==> config.mk <==
export PLATFORM = ihp-sg13g2
export DESIGN_NAME = sram_bridge
export DESIGN_NICKNAME = d
export VERILOG_FILES = /design/src/rtl/sram_bridge.sv
export SDC_FILE = /design/constraint.sdc
export NUM_CORES = 1
export LEC_CHECK = 0
export BUFFER_PORTS_ARGS = -buffer_cell sg13g2_buf_4
export CAP_MARGIN = 10
export CELL_PAD_IN_SITES_DETAIL_PLACEMENT = 1
export CELL_PAD_IN_SITES_GLOBAL_PLACEMENT = 2
export CORE_UTILIZATION = 35
export CTS_CLUSTER_SIZE = 7
export DETAILED_ROUTE_END_ITERATION = 7
export HOLD_SLACK_MARGIN = 0.08
export PLACE_DENSITY_LB_ADDON = 0.12
export SLEW_MARGIN = 20
export SYNTH_ARGS = -nofsm -noshare
export SYNTH_HDL_FRONTEND = slang
export SYNTH_SLANG_ARGS = --single-unit
==> constraint.sdc <==
create_clock -name clk -period 1.8 [get_ports clk]
set_clock_uncertainty 0.1 [all_clocks]
set_input_delay 0.18 -clock clk [delete_from_list [all_inputs] [get_ports clk]]
set_output_delay 0.18 -clock clk [all_outputs]
set_load 0.05 [all_outputs]
==> src/rtl/sram_bridge.sv <==
// Memory-port responder driving an asynchronous 16-bit SRAM with programmable read/write wait states.
// Optional one-entry write-through read cache enabled by defining SRAM_BRIDGE_RDCACHE_EN.
module sram_bridge #(
  parameter int ADDR_W  = 8,
  parameter int DATA_W  = 16,
  parameter int WAIT_RD = 2,
  parameter int WAIT_WR = 2
) (
  input  logic              clk,
  input  logic              rst_n,
  input  logic              req,
  input  logic              wren,
  input  logic [ADDR_W-1:0] addr,
  input  logic [DATA_W-1:0] wdata,
  output logic [DATA_W-1:0] rdata,
  output logic              ack,
  output logic              busy,
  output logic [ADDR_W-1:0] sram_addr,
  output logic [DATA_W-1:0] sram_dq_out,
  output logic              sram_dq_oe,
  input  logic [DATA_W-1:0] sram_dq_in,
  output logic              sram_ce_n,
  output logic              sram_oe_n,
  output logic              sram_we_n,
  output logic [1:0]        state_dbg
);

  // Handshake: req is held with wren/addr/wdata until ack; ack is a one-cycle pulse,
  // and req is sampled only in IDLE, so a req still high on the edge after ack starts a new access.
  typedef enum logic [1:0] {IDLE, READ, WRITE, WR_RECOVER} state_t;

  localparam int WAIT_MAX = (WAIT_RD > WAIT_WR) ? WAIT_RD : WAIT_WR;
  localparam int CNT_W    = (WAIT_MAX > 1) ? $clog2(WAIT_MAX) : 1;

  state_t             state;
  logic [CNT_W-1:0]   cnt;
  logic               cache_hit;

`ifdef SRAM_BRIDGE_RDCACHE_EN
  logic               c_valid;
  logic [ADDR_W-1:0]  c_tag;
  logic [DATA_W-1:0]  c_data;
  assign cache_hit = !wren && c_valid && (c_tag == addr);
`else
  assign cache_hit = 1'b0;
`endif

  assign busy      = (state != IDLE);
  assign state_dbg = state;

  always_ff @(posedge clk or negedge rst_n) begin
    if (!rst_n) begin
      state       <= IDLE;
      cnt         <= '0;
      rdata       <= '0;
      ack         <= 1'b0;
      sram_addr   <= '0;
      sram_dq_out <= '0;
      sram_dq_oe  <= 1'b0;
      sram_ce_n   <= 1'b1;
      sram_oe_n   <= 1'b1;
      sram_we_n   <= 1'b1;
`ifdef SRAM_BRIDGE_RDCACHE_EN
      c_valid     <= 1'b0;
      c_tag       <= '0;
      c_data      <= '0;
`endif
    end else begin
      ack <= 1'b0;
      case (state)
        IDLE: begin
          if (req) begin
            if (cache_hit) begin
`ifdef SRAM_BRIDGE_RDCACHE_EN
              rdata <= c_data;
`endif
              ack   <= 1'b1;
            end else if (wren) begin
              sram_addr   <= addr;
              sram_dq_out <= wdata;
              sram_dq_oe  <= 1'b1;
              sram_ce_n   <= 1'b0;
              sram_we_n   <= 1'b0;
              cnt         <= CNT_W'(WAIT_WR - 1);
              state       <= WRITE;
`ifdef SRAM_BRIDGE_RDCACHE_EN
              if (c_valid && (c_tag == addr)) c_data <= wdata;
`endif
            end else begin
              sram_addr <= addr;
              sram_ce_n <= 1'b0;
              sram_oe_n <= 1'b0;
              cnt       <= CNT_W'(WAIT_RD - 1);
              state     <= READ;
            end
          end
        end
        READ: begin
          if (cnt == '0) begin
            rdata     <= sram_dq_in;
            ack       <= 1'b1;
            sram_ce_n <= 1'b1;
            sram_oe_n <= 1'b1;
            state     <= IDLE;
`ifdef SRAM_BRIDGE_RDCACHE_EN
            c_valid   <= 1'b1;
            c_tag     <= sram_addr;
            c_data    <= sram_dq_in;
`endif
          end else begin
            cnt <= cnt - 1'b1;
          end
        end
        WRITE: begin
          if (cnt == '0) begin
            sram_we_n <= 1'b1;
            state     <= WR_RECOVER;
          end else begin
            cnt <= cnt - 1'b1;
          end
        end
        WR_RECOVER: begin
          // Data stays driven one cycle past the we_n rise for SRAM hold time.
          sram_ce_n  <= 1'b1;
          sram_dq_oe <= 1'b0;
          ack        <= 1'b1;
          state      <= IDLE;
        end
        default: state <= IDLE;
      endcase
    end
  end

endmodule
==> flow_summary_export.csv, run 1 <==
group,metric,value,unit
timing,max_slew.worst_pin.slew,0.2362,ns
worst_setup_path,crit_type,"reg2reg",
floorplanning,initial_utilization,37.13,%
clocking,cts_resized,0,
clocking,clkTransAtPathRegs,0.05,ns
place,routabilityCongestion,0.5246,
final_layout,drive_gt1_share,40.00,%
detailed_routing,via_per_inst,5.073,
clocking,htree_levels,3,
pwr,irDropWorstVdd,0.004528,V
timing,fmax,749.2,MHz
global_route,overflow,0,
final_layout,multi_input_area,959.8,µm²
status,status,"complete, no violations",
global_route,grt_max_degree,9,
detailed_routing,metal3_length,3240,µm
final_layout,nets,321,
floorplanning,row_count,25,
clocking,cts_root_buffer,"buf_4",
floorplanning,dieArea,18110,µm²
clocking,clk_latency,0.23,ns
clocking,cts_tree,"done",
detailed_routing,wl_per_cell,29.59,µm
worst_setup_path,cp-start-kind,"flop",
detailed_routing,dr.pass1.iters,4,
floorplanning,die_w,134.6,µm
worst_setup_path,worst_ep_required_time,1.81,ns
yosys,syn_inst,122,
final_layout,fill_cells,529,
floorplanning,io_pins,92,
detailed_routing,wl_metal2,4894,µm
detailed_routing,wl,8138,µm
yosys,seq_area_frac_synth,67.78,%
yosys,synth_area_per_cell,28.44,µm²
final_layout,insertedDiodeCount,0,
detailed_routing,top_layer,"Metal4",
floorplanning,tap-cell-count,0,
worst_setup_path,cp_data_arrival_time,1.35,ns
global_route,grt_pass1_vias,1655,
yosys,yosys_warnings,1,
yosys,synth_cell_type_count,19,
detailed_routing,vias,1395,
clocking,cts.path.max_buffers,2,
detailed_routing,drcViolationCount,0,
timing,setup_tns,0,ns
clocking,postCtsSetupRepairBufs,0,
timing,rsz0062_at_grt,"no",
yosys,synth-seq-cells,48,
detailed_routing,metal4_length,3,µm
flow_run,cap_violations,0,
detailed_routing,ant_nets,0,
timing,relSlewSlack,90.58,%
floorplanning,coreArea,9344,µm²
detailed_routing,drtIter0Drc,63,
clocking,cts.sinks,48,
yosys,synth_fp_nets,166,
clocking,cts_buffers,9,
worst_hold_path,hp-class,"reg2reg",
pwr,powerDensity,901.9,nW/µm²
final_layout,final_cell_count_no_fill,275,
yosys,syn-cell-area,3469,µm²
timing,drv_slew,0,
global_route,grt_pass1_wl,12350,µm
clocking,ctsHoldBuffers,44,
floorplanning,die_h,134.6,µm
final_layout,final-seq-area,2351,µm²
pwr,leakage,270.0,nW
worst_setup_path,critPathMaxFanout,8,
place,placed_cells,222,
timing,report.final.hold_viol_count,0,
place,post-dp-hpwl,6438,µm
timing,drv_fanout,0,
timing,min_period,1.335,ns
timing,setup_viol,0,
final_layout,syn2layout_area_growth,61.87,%
place,numPortBuffers,91,
global_route,antenna_found_initial,0,
worst_setup_path,worstSetupEndpointType,"flop",
timing,period_share,74.15,%
global_route,track_usage,6.316,%
[worst max-delay path, cell delays in order, from the launching register on]
cell      delay [ns]
dfrbpq_1        0.19
buf_1           0.14
nor2_2          0.13
and3_1          0.20
buf_1           0.23
mux2_2          0.23
[cell usage after synthesis (all sizes together)]
master  count  share of area, %
nand2       3              0.63
o21ai       7               1.8
and2        2              0.52
buf         5               3.6
nor2        2              0.52
dfrbpq     48                68
nand2b      2              0.52
inv         6              0.94
and3        1              0.37
mux2       40                21
nor2b       1              0.37
nand3       1              0.26
nand3b      1              0.37
a21oi       2              0.52
a221oi      1              0.42
[power breakdown]
group	switching, mW	internal [mW]
clock	0.217	0.184
combinational	1.29	1.00
sequential	0.206	2.17
total	1.71	3.35
[layout make-up]
class / count / share of cell area [%]
Multi-Input combinational cell: 63 / 17.09
Inverter: 6 / 0.5816
Sequential cell: 48 / 41.87
Clock buffer: 9 / 2.326
Timing Repair Buffer: 149 / 38.13
[state kept, by name, indices dropped and copies added (netlist names)]
name,cells
rdata,16
sram_we_n,1
sram_ce_n,1
cnt,1
ack,1
sram_oe_n,1
sram_addr,8
state_dbg,2
sram_dq_oe,1
sram_dq_out,16
[per-layer routing]
layer / vias to the layer above / global-route usage (%)
Metal1: 772 / -
Metal2: 621 / 17.19
Metal3: 2 / 9.049
Metal4: 0 / 0
Metal5: - / 0
[cell usage in the layout (no fill, tap or decap), drive strengths merged, types with 2 or more instances in the layout]
master and count:
buf 114, dfrbpq 48, dlygate4sd3 44, mux2 40
o21ai 7, inv 6, nand2 3, a21oi 2
and2 2, nand2b 2, nor2 2
[kinds of logic after synthesis]
kind of cell,synth area share (%)
flip-flops,67.78
multiplexers,21.34
AND/OR/NAND/NOR,3.556
buffers and inverters,4.550
AO/OA/AOI/OAI,2.772
[final timing paths]
path                                                from                          end  slack [ns]  cells past startpoint
worst max-delay path            state_dbg[0]$_DFFE_PN0P_  sram_dq_out[12]$_DFFE_PN0P_        0.47                      5
worst min-delay path               sram_ce_n$_DFFE_PN1P_        sram_ce_n$_DFFE_PN1P_        0.21                      2
worst max register to register  state_dbg[0]$_DFFE_PN0P_  sram_dq_out[12]$_DFFE_PN0P_        0.47                      5
worst min register to register     sram_ce_n$_DFFE_PN1P_        sram_ce_n$_DFFE_PN1P_        0.21                      2
max in group asynchronous                          rst_n     sram_addr[7]$_DFFE_PN0P_        0.66                      4
min in group asynchronous                          rst_n   sram_dq_out[2]$_DFFE_PN0P_        0.43                      2
[through the flow]
stage	hold slack, ns	total power, mW	util, %	instance area, µm²	setup slack, ns
3_5_place_dp	0.2017	4.643	51.01	4766	0.4554
5_1_grt	0.2335	5.275	60.10	5616	0.3331
2_1_floorplan	0.1770	3.803	-	3469	0.5985
3_3_place_gp	0.1872	4.582	51.01	4766	0.5344
4_1_cts	0.2171	5.113	60.10	5616	0.4365
6_report	0.2113	5.065	60.10	5616	0.4653
(Power assumes the default switching activity.)
==> inputs of run 2 (changes only) <==
Settings changed: CORE_UTILIZATION 35 to 30.
Clock period 1.8 ns to 1.2 ns, I/O delays scaled along.
==> flow_summary_export.csv, run 2 (synthesis results as in run 1) <==
group,metric,value,unit
status,status,"complete, no violations",
floorplanning,coreArea,11330,µm²
timing,max_slew.worst_pin.slew,0.2338,ns
global_route,overflow,0,
final_layout,syn2layout_area_growth,64.33,%
detailed_routing,wl_per_cell,30.76,µm
timing,setup_viol,0,
place,post-dp-hpwl,6439,µm
detailed_routing,vias,1444,
clocking,htree_levels,3,
final_layout,fill_cells,693,
pwr,comb_power_share,44.9,%
clocking,postCtsSetupRepairBufs,0,
timing,drv_fanout,0,
timing,timing.hold.ws,0.2132,ns
global_route,grt_max_degree,9,
final_layout,final_common_cell,"buf_4",
timing,period_share,91.51,%
floorplanning,initial_utilization,30.62,%
floorplanning,row_count,28,
place,pre_cts_ws,0.1046,ns
timing,drv_slew,0,
clocking,cts_tree,"done",
detailed_routing,drcViolationCount,0,
worst_hold_path,hp-class,"reg2reg",
worst_setup_path,cp-start-kind,"flop",
timing,fmax,910.6,MHz
clocking,cts.path.max_buffers,2,
pwr,leakage,386.6,nW
worst_setup_path,crit_family,"flip-flops",
clocking,cts_buffers,9,
clocking,cts_root_buffer,"buf_4",
global_route,antenna_found_initial,0,
global_route,grt_pass1_wl,13050,µm
pwr,clkPwrFrac,9.1,%
final_layout,fin_util,50.32,%
worst_setup_path,critPathMaxFanout,8,
global_route,grt_pass1_vias,1651,
pwr,powerDensity,1358,nW/µm²
clocking,cts_resized,0,
floorplanning,die_h,142.5,µm
detailed_routing,dr.pass1.iters,3,
final_layout,fin_area,5701,µm²
final_layout,drive_gt1_share,41.34,%
detailed_routing,ant_nets,0,
timing,min_period,1.098,ns
place,routabilityCongestion,0.4929,
detailed_routing,wl,8705,µm
worst_setup_path,cpMaxStageDelayCell,"dfrbpq_1",
worst_setup_path,crit_chain,"nor2b_2, and2_1, buf_1, mux2_1",
pwr,p_sw_share,33.94,%
floorplanning,die_w,142.5,µm
final_layout,final_cell_count_no_fill,283,
timing,relSlewSlack,90.68,%
final_layout,insertedDiodeCount,0,
pwr,seq_power_share,46.0,%
worst_setup_path,worst_ep_required_time,1.22,ns
pwr,irDropWorstVdd,0.01188,V
pwr,total_power,7.740,mW
place,numPortBuffers,91,
timing,setup_tns,0,ns
worst_setup_path,path_buf_inv,1,
worst_setup_path,cp_data_arrival_time,1.11,ns
floorplanning,io_pins,92,
final_layout,nets,322,
timing,report.final.hold_viol_count,0,
worst_setup_path,crit_type,"reg2reg",
global_route,track_usage,6.073,%
clocking,clk_latency,0.23,ns
place,placed_cells,223,
worst_setup_path,worstSetupEndpointType,"flop",
clocking,cts.sinks,48,
detailed_routing,drtIter0Drc,39,
floorplanning,dieArea,20320,µm²
pwr,power.switching,2.627,mW
place,dpl-instance-area,4801,µm²
worst_setup_path,critPathMaxStageDelay,0.25,ns
final_layout,final_cell_mix,"buf_4, dfrbpq_1, dlygate4sd3_1",
timing,rsz0062_at_grt,"no",
flow_run,cap_violations,0,
clocking,clkTransAtPathRegs,0.05,ns
clocking,ctsHoldBuffers,44,
timing,setup_ws,0.1018,ns
pwr,p_int,5.113,mW
detailed_routing,via_per_inst,5.102,
floorplanning,tap-cell-count,0,
final_layout,reg.largest.list,"rdata (16), sram_dq_out (16), sram_addr (8)",
-- run 2: power by group through the flow --
stage          sequential, mW  clock [mW]  combinational (mW)
3_3_place_gp             3.57           0                3.34
5_1_grt                  3.64       0.786                3.65
2_1_floorplan            4.72           0               0.993
3_5_place_dp             3.59           0                3.39
6_report                 3.56       0.703                3.48
4_1_cts                  3.56       0.726                3.51
-- run 2: path summary, 6_finish.rpt --
check	depth (start not counted)	end	slack, ns	from
max	4	rdata[11]$_DFFE_PN0P_	0.10	cnt$_DFFE_PN0P_
min	2	sram_ce_n$_DFFE_PN1P_	0.21	sram_ce_n$_DFFE_PN1P_
max reg2reg	4	rdata[11]$_DFFE_PN0P_	0.10	cnt$_DFFE_PN0P_
min reg2reg	2	sram_ce_n$_DFFE_PN1P_	0.21	sram_ce_n$_DFFE_PN1P_
max in group asynchronous	4	sram_addr[7]$_DFFE_PN0P_	0.25	rst_n
min in group asynchronous	2	sram_dq_out[2]$_DFFE_PN0P_	0.37	rst_n
-- run 2: worst min-delay path, cell delays in order (launching register included) --
cell and delay, ns:
dfrbpq_1 0.17, inv_1 0.05, o21ai_1 0.06
-- run 2: final cells by class --
| cell class | count | area (µm²) | share of cell area, % |
|---|---|---|---|
| clock buffers | 16 | 181.4 | 3.183 |
| flip-flops and latches | 48 | 2353 | 41.28 |
| inverters | 6 | 32.66 | 0.5729 |
| repair buffers | 150 | 2174 | 38.13 |
| multi-input cells | 63 | 959.8 | 16.84 |
-- run 2: layer usage --
metal	wire [µm]	vias to the layer above	global-route usage, %
Metal1	-	782	-
Metal2	5011	660	16.23
Metal3	3692	2	8.914
Metal4	1	0	0
Metal5	0	-	0
==> inputs of run 3 (changes only) <==
Settings changed: CORE_MARGIN set to 20, GPL_TIMING_DRIVEN set to 0, SETUP_SLACK_MARGIN set to 0.2.
==> flow_summary_export.csv, run 3 (synthesis results as in run 1) <==
group,metric,value,unit
status,status,"complete, no violations",
floorplanning,tap-cell-count,0,
worst_setup_path,cpMaxStageDelayCell,"dfrbpq_2",
detailed_routing,metal3_length,3816,µm
worst_setup_path,cp-start-kind,"flop",
floorplanning,coreArea,10920,µm²
global_route,grt_max_degree,9,
global_route,track_usage,6.036,%
clocking,cts_root_buffer,"buf_4",
final_layout,nets,338,
place,pre_cts_ws,-0.5154,ns
clocking,htree_levels,3,
final_layout,final_cell_count_no_fill,299,
place,numPortBuffers,91,
worst_setup_path,critPathMaxFanout,8,
timing,max_slew.worst_pin.slew,0.2535,ns
detailed_routing,vias,1552,
pwr,clkPwrFrac,8.5,%
final_layout,fill_cells,641,
worst_setup_path,worst_ep_required_time,1.22,ns
worst_setup_path,crit_family,"buffers and inverters",
final_layout,final_cell_mix,"buf_4, dfrbpq_1, dlygate4sd3_1",
timing,report.final.hold_viol_count,0,
timing,min_period,1.110,ns
final_layout,fin_util,56.02,%
detailed_routing,drtIter0Drc,38,
final_layout,drive_gt1_share,42.81,%
place,post-dp-hpwl,7013,µm
place,placed_cells,226,
pwr,irDropWorstVdd,0.02910,V
detailed_routing,drcViolationCount,0,
final_layout,syn2layout_area_growth,76.41,%
pwr,seq_power_share,43.3,%
final_layout,insertedDiodeCount,0,
floorplanning,io_pins,92,
timing,rsz0062_at_grt,"yes",
worst_setup_path,crit_type,"reg2reg",
pwr,comb_power_share,48.2,%
detailed_routing,ant_nets,0,
pwr,p_int,5.520,mW
worst_setup_path,crit_chain,"buf_8, nor2_2, and3_1, buf_8, buf_16, buf_16, buf_16, mux2_1",
detailed_routing,wl_metal2,5625,µm
clocking,clk_latency,0.22,ns
timing,drv_slew,0,
global_route,grt_pass1_vias,1785,
worst_setup_path,crit_top_cell,"buf_16",
global_route,antenna_found_initial,0,
global_route,overflow,0,
flow_run,cap_violations,0,
timing,timing.hold.ws,0.1598,ns
global_route,grt_pass1_wl,13970,µm
place,routabilityCongestion,0.5416,
timing,fmax,900.7,MHz
detailed_routing,via_per_inst,5.191,
floorplanning,initial_utilization,31.76,%
timing,relSlewSlack,89.89,%
floorplanning,die_w,147.5,µm
pwr,powerDensity,1346,nW/µm²
worst_setup_path,worstSetupEndpointType,"flop",
worst_setup_path,cp_data_arrival_time,1.13,ns
floorplanning,die_h,147.5,µm
clocking,cts_tree,"done",
worst_setup_path,path_buf_inv,5,
timing,setup_ws,0.08979,ns
detailed_routing,wl,9442,µm
final_layout,final_common_cell,"buf_4",
worst_setup_path,critPathMaxStageDelay,0.20,ns
pwr,p_sw_share,32.99,%
pwr,leakage,345.5,nW
detailed_routing,metal4_length,0,µm
floorplanning,dieArea,21770,µm²
floorplanning,row_count,27,
detailed_routing,dr.pass1.iters,4,
pwr,power.switching,2.718,mW
clocking,clkTransAtPathRegs,0.05,ns
timing,drv_fanout,0,
final_layout,reg.largest.list,"rdata (16), sram_dq_out (16), sram_addr (8)",
timing,period_share,92.52,%
worst_hold_path,hp-class,"in2async",
clocking,cts.sinks,48,
clocking,cts_buffers,9,
detailed_routing,wl_per_cell,31.58,µm
timing,setup_viol,0,
clocking,cts.path.max_buffers,2,
## run 3: worst reg2reg max path: cells and delay by family (launching register included)
family	cells	stage delay, ns
buffers and inverters	5	0.37
DFF	1	0.20
and+or+nand+nor	2	0.19
muxes	1	0.15
## run 3: layout make-up
cell class | count | area [µm²] | share of cell area [%]
multi-input cells | 63 | 963.4 | 15.74
plain buffers | 5 | 147.0 | 2.401
repair buffers | 161 | 2439 | 39.85
clock buffers | 16 | 181.4 | 2.965
flip-flops and latches | 48 | 2355 | 38.48
inverters | 6 | 34.47 | 0.5633
## run 3: final timing paths
| check | from | to | slack (ns) | depth (start not counted) |
|---|---|---|---|---|
| worst min-delay path | rst_n | sram_addr[2]$_DFFE_PN0P_ | 0.16 | 2 |
| max in group asynchronous | rst_n | state_dbg[1]$_DFFE_PN0P_ | 0.52 | 3 |
| worst max-delay path | state_dbg[0]$_DFFE_PN0P_ | sram_dq_out[3]$_DFFE_PN0P_ | 0.09 | 8 |
| worst max register to register | state_dbg[0]$_DFFE_PN0P_ | sram_dq_out[3]$_DFFE_PN0P_ | 0.09 | 8 |
| min in group clk | sram_ce_n$_DFFE_PN1P_ | sram_ce_n$_DFFE_PN1P_ | 0.22 | 2 |
| worst min register to register | sram_ce_n$_DFFE_PN1P_ | sram_ce_n$_DFFE_PN1P_ | 0.22 | 2 |
## run 3: what timing repair did
item,4_1_cts,5_1_grt
hold endpoints to repair,44,0
hold buffers,42,0
pin swaps,2,2
setup buffers,12,3
endpoints found under the setup margin,43,43
gates resized for setup,22,4
cloned,0,0
## run 3: power by group through the flow
stage	clock [mW]	combinational [mW]	sequential, mW
finish	0.699	3.97	3.57
global route	0.791	4.17	3.62
CTS	0.717	3.98	3.57
detailed placement	0	3.54	3.59
global placement	0	3.45	3.58
floorplan	0	1.03	4.72
## run 3: through the flow
step                area [µm²]  setup TNS [ns]  power (mW)
floorplan                 3495               0       5.746
global route              6120               0       8.585
CTS                       6069               0       8.267
finish                    6120               0       8.238
detailed placement        4910          -7.854       7.132
global placement          4815               0       7.027
## run 3: routing by layer
metal	track usage, %	share of wire (%)
Metal2	16.62	60
Metal3	8.535	40
Metal4	0	0
Metal5	0	0
